## config.mk

```make
export PLATFORM = ihp-sg13g2
export DESIGN_NAME = shift_reg_ctrl
export DESIGN_NICKNAME = d
export VERILOG_FILES = /design/src/rtl/shift_reg_ctrl_pkg.sv /design/src/rtl/shift_reg_ctrl_counter.sv /design/src/rtl/shift_reg_ctrl.sv
export SDC_FILE = /design/constraint.sdc
export NUM_CORES = 1
export LEC_CHECK = 0
export ABC_AREA = 1
export BUFFER_PORTS_ARGS = -buffer_cell sg13g2_buf_2
export CAP_MARGIN = 20
export CORE_AREA = 18 18 81 84
export DETAILED_ROUTE_END_ITERATION = 8
export DIE_AREA = 0 0 99 102
export PLACE_DENSITY = 0.73
export REMOVE_ABC_BUFFERS = 1
export SYNTH_ARGS = -nofsm -noshare
export SYNTH_HDL_FRONTEND = slang
export SYNTH_HIERARCHICAL = 1
export SYNTH_SLANG_ARGS = --single-unit
```

## constraint.sdc

```tcl
create_clock -name clk -period 1.24 [get_ports clk]
set_clock_uncertainty 0.15 [all_clocks]
set_input_delay 0.124 -clock clk [delete_from_list [all_inputs] [get_ports clk]]
set_output_delay 0.124 -clock clk [all_outputs]
set_load 0.02 [all_outputs]
```

## src/rtl/shift_reg_ctrl_pkg.sv

```systemverilog
// rtl/shift_reg_ctrl_pkg.sv - shift register opcodes and sequencer state codes
// Shared by the sequencer, the shift register and any future receiver path.
package shift_reg_ctrl_pkg;

  localparam logic [1:0] OP_HOLD = 2'b00;
  localparam logic [1:0] OP_SHL  = 2'b01;
  localparam logic [1:0] OP_SHR  = 2'b10;
  localparam logic [1:0] OP_LOAD = 2'b11;

  typedef enum logic [1:0] {
    ST_IDLE  = 2'd0,
    ST_LOAD  = 2'd1,
    ST_SHIFT = 2'd2,
    ST_GAP   = 2'd3
  } state_e;

  function automatic logic [1:0] shift_op(input logic toward_msb);
    return toward_msb ? OP_SHL : OP_SHR;
  endfunction

endpackage

```

## src/rtl/shift_reg_ctrl_counter.sv

```systemverilog
// rtl/shift_reg_ctrl_counter.sv - up counter with enable, sync clear and terminal-count flag
// Clear wins over enable; tc_o compares the current count against last_i.
module mod_counter #(
  parameter int W = 4
) (
  input  logic         clk,
  input  logic         reset_n,
  input  logic         clr_i,
  input  logic         en_i,
  input  logic [W-1:0] last_i,
  output logic         tc_o
);

  logic [W-1:0] cnt_q;

  always_ff @(posedge clk or negedge reset_n) begin
    if (!reset_n) begin
      cnt_q <= '0;
    end else if (clr_i) begin
      cnt_q <= '0;
    end else if (en_i) begin
      cnt_q <= cnt_q + 1'b1;
    end
  end

  assign tc_o = (cnt_q == last_i);

endmodule

```

## src/rtl/shift_reg_ctrl.sv

```systemverilog
// rtl/shift_reg_ctrl.sv - word sequencer driving the universal shift register Pin/Op inputs
// One LOAD cycle, WIDTH tick-paced shifts, then an optional fixed idle gap.
module shift_reg_ctrl
  import shift_reg_ctrl_pkg::*;
#(
  parameter int WIDTH      = 8,
  parameter int GAP_CYCLES = 1
) (
  input  logic             clk,
  input  logic             reset_n,
  input  logic             s_valid,
  input  logic [WIDTH-1:0] s_data,
  input  logic             s_dir,
  output logic             s_ready,
  input  logic             tick,
  output logic [WIDTH-1:0] Pin,
  output logic [1:0]       Op,
  output logic             bit_valid,
  output logic             busy,
  output logic             frame_done
);

  localparam int CW = $clog2(WIDTH) + 1;
  localparam logic [CW-1:0] BIT_LAST = CW'(WIDTH - 1);
  localparam logic [3:0]    GAP_LAST = 4'((GAP_CYCLES > 0) ? GAP_CYCLES - 1 : 0);

  state_e           state_q;
  logic [WIDTH-1:0] pin_q;
  logic             dir_q;
  logic             rdy_en_q;
  logic             bit_tc;
  logic             gap_tc;
  logic             accept;
  logic             last_tick;

  assign accept    = s_valid & s_ready;
  assign last_tick = (state_q == ST_SHIFT) & tick & bit_tc;

  mod_counter #(.W(CW)) u_bit_cnt (
    .clk     (clk),
    .reset_n (reset_n),
    .clr_i   (state_q == ST_LOAD),
    .en_i    ((state_q == ST_SHIFT) & tick),
    .last_i  (BIT_LAST),
    .tc_o    (bit_tc)
  );

  // Held at zero outside GAP so every gap starts from a clean count.
  mod_counter #(.W(4)) u_gap_cnt (
    .clk     (clk),
    .reset_n (reset_n),
    .clr_i   (state_q != ST_GAP),
    .en_i    (state_q == ST_GAP),
    .last_i  (GAP_LAST),
    .tc_o    (gap_tc)
  );

  always_ff @(posedge clk or negedge reset_n) begin
    if (!reset_n) begin
      state_q  <= ST_IDLE;
      pin_q    <= '0;
      dir_q    <= 1'b0;
      rdy_en_q <= 1'b0;
    end else begin
      rdy_en_q <= 1'b1;
      case (state_q)
        ST_IDLE: begin
          if (accept) begin
            pin_q   <= s_data;
            dir_q   <= s_dir;
            state_q <= ST_LOAD;
          end
        end
        ST_LOAD: state_q <= ST_SHIFT;
        ST_SHIFT: begin
          if (last_tick) begin
            state_q <= (GAP_CYCLES > 0) ? ST_GAP : ST_IDLE;
          end
        end
        ST_GAP: begin
          if (gap_tc) begin
            state_q <= ST_IDLE;
          end
        end
        default: state_q <= ST_IDLE;
      endcase
    end
  end

  always_comb begin
    Op = OP_HOLD;
    case (state_q)
      ST_LOAD:  Op = OP_LOAD;
      ST_SHIFT: Op = tick ? shift_op(dir_q) : OP_HOLD;
      default:  Op = OP_HOLD;
    endcase
  end

  assign s_ready    = rdy_en_q & (state_q == ST_IDLE);
  assign bit_valid  = (state_q == ST_SHIFT);
  assign busy       = (state_q != ST_IDLE);
  assign frame_done = last_tick;
  assign Pin        = pin_q;

endmodule
```

==> out/qor.txt, run 1 <==
Max VDD drop -> 9949 uV
Leakage -> 111.5 nW
Syn-to-layout area delta -> 30.23%
remaining global-route overflow -> 0
worst slew pin tran -> 0.2327 ns
Register-to-Register Path Depth -> 9
CP Capture Type -> output port
data arrival time of the worst path -> 0.92 ns
Total GRT Usage -> 0.05298
die area -> 10100 um^2
Critical Path Start Type -> flop
CP cell instances -> xnor2_1, nand2_1, nor3_2, nand3_1, inv_1, buf_8
Post-route DRC -> 0
fin crit period -> 1.198 ns
final hold viol count -> 0
Chip Height -> 102 um
vias in the first global route -> 923
WL final -> 3633 um
status -> finished clean
Metal4 routed WL -> 160 um
initial antenna violation count -> 0
mapped cell area -> 1872 um^2
Clock Latency Late Sink -> 0.18 ns
max incr delay on CP -> 0.20 ns
CP max-delay cell -> dfrbpq_2
first-pass GRT wire length -> 5817 um
num ports -> 27
Setup CP Type -> reg -> out
Reg clk slew, reported paths -> 0.06 ns
starting density of the core -> 0.4670
Diodes inserted -> 0
period utilization -> 0.9663
max-fanout violation count -> 0
fraction of layout cells with a size suffix above 1 -> 0.2907
Max Root-Sink Buffers -> 2
CP required -> 0.97 ns
reg-to-reg startpoint -> u_bit_cnt/cnt_q[0]
num rows -> 17
WL/cell -> 21.12 um
DRT Metal2 WL -> 2210 um
Non-Filler Instances -> 172
final setup fails -> 0
fill cell count -> 219
Core ar. -> 4010 um^2
Hold Path Class -> in -> async
largest net degree at the start of global routing -> 9
Place WS -> 0.08938 ns
synth warn -> 5
initial DRC count -> 74
worst relative slew slack -> 0.9072
Placed Instances -> 151
R2R Setup Slk -> 0.07 ns
CTS Buf Count -> 5
via count -> 917
Max Fclk -> 0.8346 GHz
CTS tree -> done
Nets -> 187
chip width -> 99 um
number of max-cap violations -> 0
Avg Vias per Cell -> 5.331
Cells after Synth -> 116
FF-to-FF End -> state_q[0]
TritonRoute pass-1 iters -> 4
Final HPWL DP -> 2580 um
PortBufs -> 26
# H-tree levels -> 2
RSZ-0062 raised after global routing -> true
CP max FO -> 2
Tapcells -> 0
pwr dens -> 925.9 nW/um^2
clk sink count -> 20
setup slack after layout -> 0.04178 ns
CTS root buf -> buf_2
fin. max-slew vios -> 0
#FFs+latches synth -> 20
Unique masters post-synth -> 21
Avg Synthesized Cell Area -> 16.14 um^2
sequential area share after synthesis -> 0.5233
remaining antenna violation count -> 0
Metal3 wire len -> 1261 um
TNS Setup -> 0 ns
gpl congestion -> 0.4935
## what timing repair did
action | 4_1_cts | 5_1_grt
endpoints found under the hold margin | 9 | 0
cloned | 0 | 0
setup endpoints to repair | 1 | 7
gates resized for setup | 1 | 7
setup buffers | 4 | 2
hold buffers | 10 | 0
pin swaps | 1 | 2
## per-layer routing
layer / part of all wire / track usage / up-vias
Metal1: - / - / 494
Metal2: 0.61 / 0.1504 / 395
Metal5: 0 / 0 / -
Metal4: 0.044 / 0.002821 / 0
Metal3: 0.35 / 0.06763 / 28
## layout make-up
class                           instances  area [um^2]  area share
Sequential cell                        20        985.2      0.4040
Tie cell                                9        65.32     0.02679
Inverter                               12        65.32     0.02679
Clock buffer                            5        45.36     0.01860
Timing Repair Buffer                   48        515.3      0.2113
Multi-Input combinational cell         78        762.0      0.3125
## synthesized netlist by cell type
| cell type | n | area (um^2) |
|---|---|---|
| buf_2 | 1 | 9.072 |
| buf_4 | 2 | 29.03 |
| buf_8 | 1 | 23.59 |
| dfrbpq_1 | 20 | 979.8 |
| inv_1 | 12 | 65.32 |
| nand2_1 | 24 | 174.2 |
| nand2_2 | 4 | 43.55 |
| nand2b_1 | 1 | 9.072 |
| nand2b_2 | 2 | 29.03 |
| nand3_1 | 5 | 45.36 |
| nand4_1 | 9 | 97.98 |
| nor2_1 | 5 | 36.29 |
| nor2_2 | 2 | 21.77 |
| nor2b_1 | 3 | 27.22 |
| nor2b_2 | 4 | 50.80 |
| nor3_1 | 6 | 54.43 |
| o21ai_1 | 5 | 45.36 |
| tiehi | 1 | 7.258 |
| tielo | 1 | 7.258 |
| xnor2_1 | 4 | 58.06 |
| xor2_1 | 4 | 58.06 |
## per-stage QoR
step	total power [mW]	utilization	hold slack (ns)	instance area, um^2
detailed placement	1.987	0.5357	0.1292	2148
CTS	2.222	0.5955	0.002216	2388
floorplan	1.717	-	0.07101	1862
global placement	1.958	0.5357	0.1257	2148
global route	2.384	0.6081	0.003553	2439
finish	2.258	0.6081	0.008238	2439
## power by group
group | total (mW) | switching (mW) | internal, mW
Sequential | 1.31 | 0.105 | 1.21
Combinational | 0.736 | 0.411 | 0.325
Clock | 0.210 | 0.130 | 0.0804
Total | 2.26 | 0.646 | 1.61
## worst max-delay path, delay by kind of cell, from the launching register on
family,cells,cell delay (ns)
and+or+nand+nor,3,0.29
xor gates and xnor gates,1,0.09
DFF,1,0.20
buffers and inverters,2,0.17
## cell families (layout without fill, tap and decap cells)
kind of cell / after synthesis / count (layout) / synth area share
AND/OR/NAND/NOR: 65 / 65 / 0.3149
flip-flops: 20 / 20 / 0.5233
buffers and inverters: 16 / 65 / 0.06783
XOR/XNOR: 8 / 8 / 0.06202
AO/OA/AOI/OAI: 5 / 5 / 0.02422
other: 2 / 9 / 0.007752
## sequential cells by signal, summed over array words and instances, names as in the netlist
| register | flops |
|---|---|
| Pin | 8 |
| dir_q | 1 |
| rdy_en_q | 1 |
| state_q | 2 |
| u_bit_cnt/cnt_q | 4 |
| u_gap_cnt/cnt_q | 4 |
## cells in the final DEF, fill, tap and decap left out
master and count:
buf_2 30, nand4_1 9, buf_8 1, buf_4 2
nor3_1 5, inv_1 12, nor3_2 1, o21ai_1 5
tiehi 4, nand3_1 5, nand2b_1 1, nor2b_1 3
nand2_1 23, tielo 5, nand2b_2 2, nor2b_2 4
dfrbpq_2 3, dlygate4sd3_1 10, xor2_1 4, nor2_1 5
buf_1 10, nand2_2 5, nor2_2 2, xnor2_1 4
dfrbpq_1 17
## worst max-delay path by stage
stage | from | endpoint | slack (ns) | depth (start not counted)
floorplan | state_q[1] | u_bit_cnt/cnt_q[3] | 0.14 | 9
detailed placement | state_q[1] | u_bit_cnt/cnt_q[3] | 0.09 | 9
finish | u_bit_cnt/cnt_q[0] | frame_done | 0.04 | 6
CTS | u_bit_cnt/cnt_q[1] | frame_done | 0.001 | 6
global placement | state_q[1] | u_bit_cnt/cnt_q[3] | 0.14 | 9
global route | u_bit_cnt/cnt_q[3] | frame_done | -0.03 | 5
No activity file was read; power rests on OpenSTA's default activity.
==> run 2: changes to the inputs <==
clock period = 1.15 ns   (was 1.24 ns; I/O delays follow)
==> out/qor.txt, run 2 (synthesis gave the netlist of run 1 again) <==
status -> finished, violations left
R2R Setup Slk -> 0.04 ns
Hold Path Class -> in -> reg
largest net degree at the start of global routing -> 9
final setup fails -> 1
Tot Pwr -> 2.429 mW
first-pass GRT wire length -> 5752 um
Max Root-Sink Buffers -> 2
P_sw -> 0.6879 mW
CTS root buf -> buf_2
most common cell after layout, fill and taps aside -> buf_2
Critical path origin -> u_bit_cnt/cnt_q[1]
WL final -> 3626 um
Placed Instances -> 154
max incr delay on CP -> 0.20 ns
fill cell count -> 229
fin crit period -> 1.180 ns
Pint -> 1.741 mW
CP cell instances -> xnor2_1, nand2_1, nor3_2, nand3_1, inv_1, buf_2
number of max-cap violations -> 0
Avg Vias per Cell -> 5.310
max reg flops -> 8
Post-route DRC -> 0
stages on the worst setup path -> 6
CP Capture Type -> output port
Clock Latency Late Sink -> 0.19 ns
die area -> 10100 um^2
remaining global-route overflow -> 0
TNS Setup -> -0.02995 ns
PortBufs -> 26
CP max FO -> 3
CTS tree -> done
data arrival time of the worst path -> 0.91 ns
# H-tree levels -> 2
Reg clk slew, reported paths -> 0.05 ns
Setup CP Type -> reg -> out
CP max-delay cell -> dfrbpq_2
Core ar. -> 4010 um^2
initial antenna violation count -> 0
final non-filler cell area -> 2444 um^2
clk sink count -> 20
max-fanout violation count -> 0
Register-to-Register Path Depth -> 9
Seq pwr share -> 0.581
Syn-to-layout area delta -> 30.52%
sw frac -> 0.2832
final hold viol count -> 0
area occupied by multi-input gates -> 762.0 um^2
WL/cell -> 20.84 um
setup slack after layout -> -0.02995 ns
Nets -> 189
placed cell areas -> 2165 um^2
Tapcells -> 0
Leakage -> 109.8 nW
fraction of layout cells with a size suffix above 1 -> 0.2931
Clock Power Share -> 0.091
Non-Filler Instances -> 174
starting density of the core -> 0.4670
pwr dens -> 993.9 nW/um^2
CP required -> 0.88 ns
Max VDD drop -> 12780 uV
RSZ-0062 raised after global routing -> true
chip width -> 99 um
num rows -> 17
Gate power share -> 0.327
num ports -> 27
CP Capture Point -> frame_done
worst slew pin tran -> 0.2369 ns
most frequent cells in the layout -> buf_2, nand2_1, dfrbpq_1
worst relative slew slack -> 0.9055
CP Buf/Inv Count -> 2
period utilization -> 1.026
Chip Height -> 102 um
initial DRC count -> 33
smallest hold slack -> 0.1093 ns
remaining antenna violation count -> 0
gpl congestion -> 0.4905
Diodes inserted -> 0
Max Fclk -> 0.8475 GHz
Total GRT Usage -> 0.05298
via count -> 924
TritonRoute pass-1 iters -> 4
reg-to-reg startpoint -> state_q[1]
register area -> 987.0 um^2
Final HPWL DP -> 2532 um
fin. max-slew vios -> 0
CTS Buf Count -> 5
Critical Path Start Type -> flop
FF-to-FF End -> u_bit_cnt/cnt_q[3]
cell family contributing the most delay on the critical path -> simple AND/OR/NAND/NOR gates
vias in the first global route -> 919
violated checks -> negative setup slack
## run 2: power by group through the flow
stage	logic, mW	clock network, mW	registers (mW)
CTS	0.787	0.234	1.41
detailed placement	0.730	0	1.42
global route	0.871	0.261	1.44
floorplan	0.370	0	1.48
global placement	0.709	0	1.42
finish	0.795	0.222	1.41
## run 2: how the worst min path moves through the flow
stage,endpoint,slack (ns),cells after the start,start
floorplan,Pin[0],0.06,0,reset_n
global placement,Pin[7],0.13,2,Pin[7]
detailed placement,Pin[7],0.13,2,Pin[7]
CTS,u_bit_cnt/cnt_q[0],0.1,5,tick
global route,u_bit_cnt/cnt_q[0],0.12,5,tick
finish,u_bit_cnt/cnt_q[0],0.11,5,tick
## run 2: cell type report
type                            count  area share
Sequential cell                    20      0.4039
Multi-Input combinational cell     78      0.3118
Timing Repair Buffer               50      0.2123
Inverter                           12     0.02673
Tie cell                            9     0.02673
Clock buffer                        5     0.01856
## run 2: through the flow
step	utilization	setup WS, ns
after floorplan	-	0.04954
after global routing	0.6095	-0.1376
after global placement	0.5398	0.07022
after detailed placement	0.5398	0.03941
final	0.6095	-0.02995
after CTS	0.6095	-0.07197
## run 2: tightest hold or removal path, delay by kind of cell
family | cells | cell delay [ns]
and+or+nand+nor | 3 | 0.18
buffers and inverters | 2 | 0.11
## run 2: per-layer routing
metal | part of all wire | global-route usage | wire length [um]
Metal4 | 0.046 | 0 | 168
Metal3 | 0.34 | 0.06615 | 1242
Metal2 | 0.61 | 0.1551 | 2215
Metal5 | 0 | 0 | 0
## run 2: repair_timing
action                                  4_1_cts  5_1_grt
pin swaps                                     3        0
hold buffers                                 11        0
gates resized for setup                       3        5
endpoints found under the hold margin        13        0
setup buffers                                 6        1
endpoints found under the setup margin        2        6
==> run 3: changes to the inputs <==
ABC_AREA = unset   (was 1)
PLACE_DENSITY = 0.69   (was 0.73)
SETUP_SLACK_MARGIN = 0.5   (was unset)
==> out/qor.txt, run 3 <==
DRT Metal2 WL -> 1881 um
Critical Path Start Type -> flop
top-area cell type share of the netlist area -> 0.5739
final hold viol count -> 9
Chip Height -> 102 um
CP Capture Type -> output port
Cells after Synth -> 82
Max Root-Sink Buffers -> 2
gpl congestion -> 0.5491
PortBufs -> 26
CP cell instances -> nor2b_2, and2_2, buf_8, a21o_1, buf_8
final non-filler cell area -> 2562 um^2
sequential area share after synthesis -> 0.5739
clk sink count -> 20
remaining global-route overflow -> 0
status -> finished, violations left
data arrival time of the worst path -> 0.90 ns
violated checks -> negative hold slack, negative setup slack
Clock Latency Late Sink -> 0.18 ns
CTS tree -> done
fin crit period -> 1.170 ns
largest net degree at the start of global routing -> 9
via count -> 767
placed cell areas -> 2045 um^2
Hold Path Class -> in -> reg
Final HPWL DP -> 2185 um
CP required -> 0.88 ns
remaining antenna violation count -> 0
num rows -> 17
worst slew pin tran -> 0.2306 ns
Post-route DRC -> 0
Diodes inserted -> 0
mux cell area share after synthesis -> 0.09564
Syn-to-layout area delta -> 50.05%
max reg flops -> 8
Metal3 wire len -> 1440 um
max incr delay on CP -> 0.23 ns
initial DRC count -> 34
number of max-cap violations -> 0
WL/cell -> 22.01 um
setup slack after layout -> -0.01952 ns
final design utilization -> 0.6389
Setup CP Type -> reg -> out
Metal4 routed WL -> 24 um
post-synth top area cell -> dfrbpq_1
smallest hold slack -> -0.03239 ns
Place WS -> 0.07255 ns
fraction of layout cells with a size suffix above 1 -> 0.4276
vias in the first global route -> 751
post-synthesis xor/xnor area fraction -> 0.1360
pwr dens -> 1020 nW/um^2
mapped cell area -> 1707 um^2
max-fanout violation count -> 0
most frequent cells in the layout -> buf_1, buf_2, dfrbpq_2
num ports -> 27
Reg clk slew, reported paths -> 0.06 ns
Crit path top cell by count -> buf_8
fin. max-slew vios -> 0
CP max FO -> 4
most common cell after layout, fill and taps aside -> buf_1
die area -> 10100 um^2
fill cell count -> 204
Core ar. -> 4010 um^2
Non-Filler Instances -> 152
Tapcells -> 0
Avg Vias per Cell -> 5.046
Nets -> 167
#FFs+latches synth -> 20
main combinational cell family by area after synthesis -> simple AND/OR/NAND/NOR gates
CTS root buf -> buf_2
period utilization -> 1.017
TritonRoute pass-1 iters -> 4
Total GRT Usage -> 0.04766
area share of and/or/nand/nor cells after synthesis -> 0.1392
Leakage -> 111.7 nW
Unique masters post-synth -> 20
# H-tree levels -> 2
most used flip-flop cell after synthesis -> dfrbpq_1
first-pass GRT wire length -> 5119 um
top cells by count, synth -> dfrbpq_1, xor2_1, mux2_1, nor2_1, nand3_1
Compound-Gate Fraction of Synth Area -> 0.02019
Max Fclk -> 0.8550 GHz
CP max-delay cell -> dfrbpq_1
WL final -> 3346 um
Avg Synthesized Cell Area -> 20.82 um^2
CTS Buf Count -> 5
main area contributors after synthesis -> dfrbpq_1, xor2_1, mux2_1
chip width -> 99 um
Placed Instances -> 122
synth warn -> 5
top-count cell post-synth -> dfrbpq_1
starting density of the core -> 0.4258
worst relative slew slack -> 0.9080
final setup fails -> 2
Max VDD drop -> 5595 uV
RSZ-0062 raised after global routing -> true
initial antenna violation count -> 0
run 3: cell count changes after synthesis, moves of 3 or more:
cell,delta
nor2b_2,-4
nor2_1,+3
inv_1,-8
xor2_1,+10
nand4_1,-7
nand2_2,-4
o21ai_1,-5
nor3_1,-6
mux2_1,+9
nand2_1,-21
run 3: worst max-delay path, delay by kind of cell, from the launching register on:
| kind | cells | cell delay [ns] |
|---|---|---|
| buffers and inverters | 2 | 0.16 |
| AO/OA/AOI/OAI | 1 | 0.11 |
| AND/OR/NAND/NOR | 2 | 0.21 |
| flip-flops | 1 | 0.23 |
run 3: kinds of logic after synthesis:
kind of cell,after synthesis
other,2
XOR/XNOR,16
buffers and inverters,5
flip-flops,20
AO/OA/AOI/OAI,3
multiplexers,9
AND/OR/NAND/NOR,27
run 3: layout make-up:
class / count / area, um^2 / area share
repair buffers: 59 / 707.6 / 0.2762
multi-input cells: 55 / 707.6 / 0.2762
tie cells: 9 / 65.32 / 0.02550
inverters: 4 / 27.22 / 0.01062
flip-flops and latches: 20 / 1009 / 0.3938
clock buffers: 5 / 45.36 / 0.01771
run 3: path summary, 6_finish.rpt:
check                              startpoint                  to  slack [ns]  cells after the start
max                                state_q[0]               Op[0]       -0.02                      5
min                                 s_data[6]              Pin[6]       -0.03                      2
max reg2reg                u_bit_cnt/cnt_q[0]          state_q[0]        0.02                      8
min reg2reg                            Pin[4]              Pin[4]        0.19                      1
max in group asynchronous             reset_n  u_bit_cnt/cnt_q[1]        0.53                      2
min in group asynchronous             reset_n              Pin[7]        0.02                      1
run 3: repair_timing:
item | 4_1_cts | 5_1_grt
setup endpoints to repair | 33 | 33
setup buffers | 15 | 10
hold endpoints to repair | 10 | 14
resized for setup | 33 | 13
pin swaps | 9 | 6
run 3: routing by layer:
metal,track usage,share of wire,vias to the layer above
Metal2,0.1199,0.56,344
Metal4,0,0.0072,0
Metal5,0,0,-
Metal1,-,-,419
Metal3,0.07507,0.43,4
run 3: metrics by stage:
stage	TNS, ns	hold slack (ns)	total power, mW
2_1_floorplan	-0.04854	0.06201	1.739
3_3_place_gp	0	0.1539	1.967
3_5_place_dp	0	0.1557	1.980
4_1_cts	0	-0.03697	2.526
5_1_grt	-0.3702	-0.05830	2.744
6_report	-0.03438	-0.03239	2.614
run 3: power by group:
group | switching (mW) | internal, mW
clock | 0.136 | 0.0865
combinational | 0.398 | 0.595
sequential | 0.111 | 1.29
total | 0.644 | 1.97
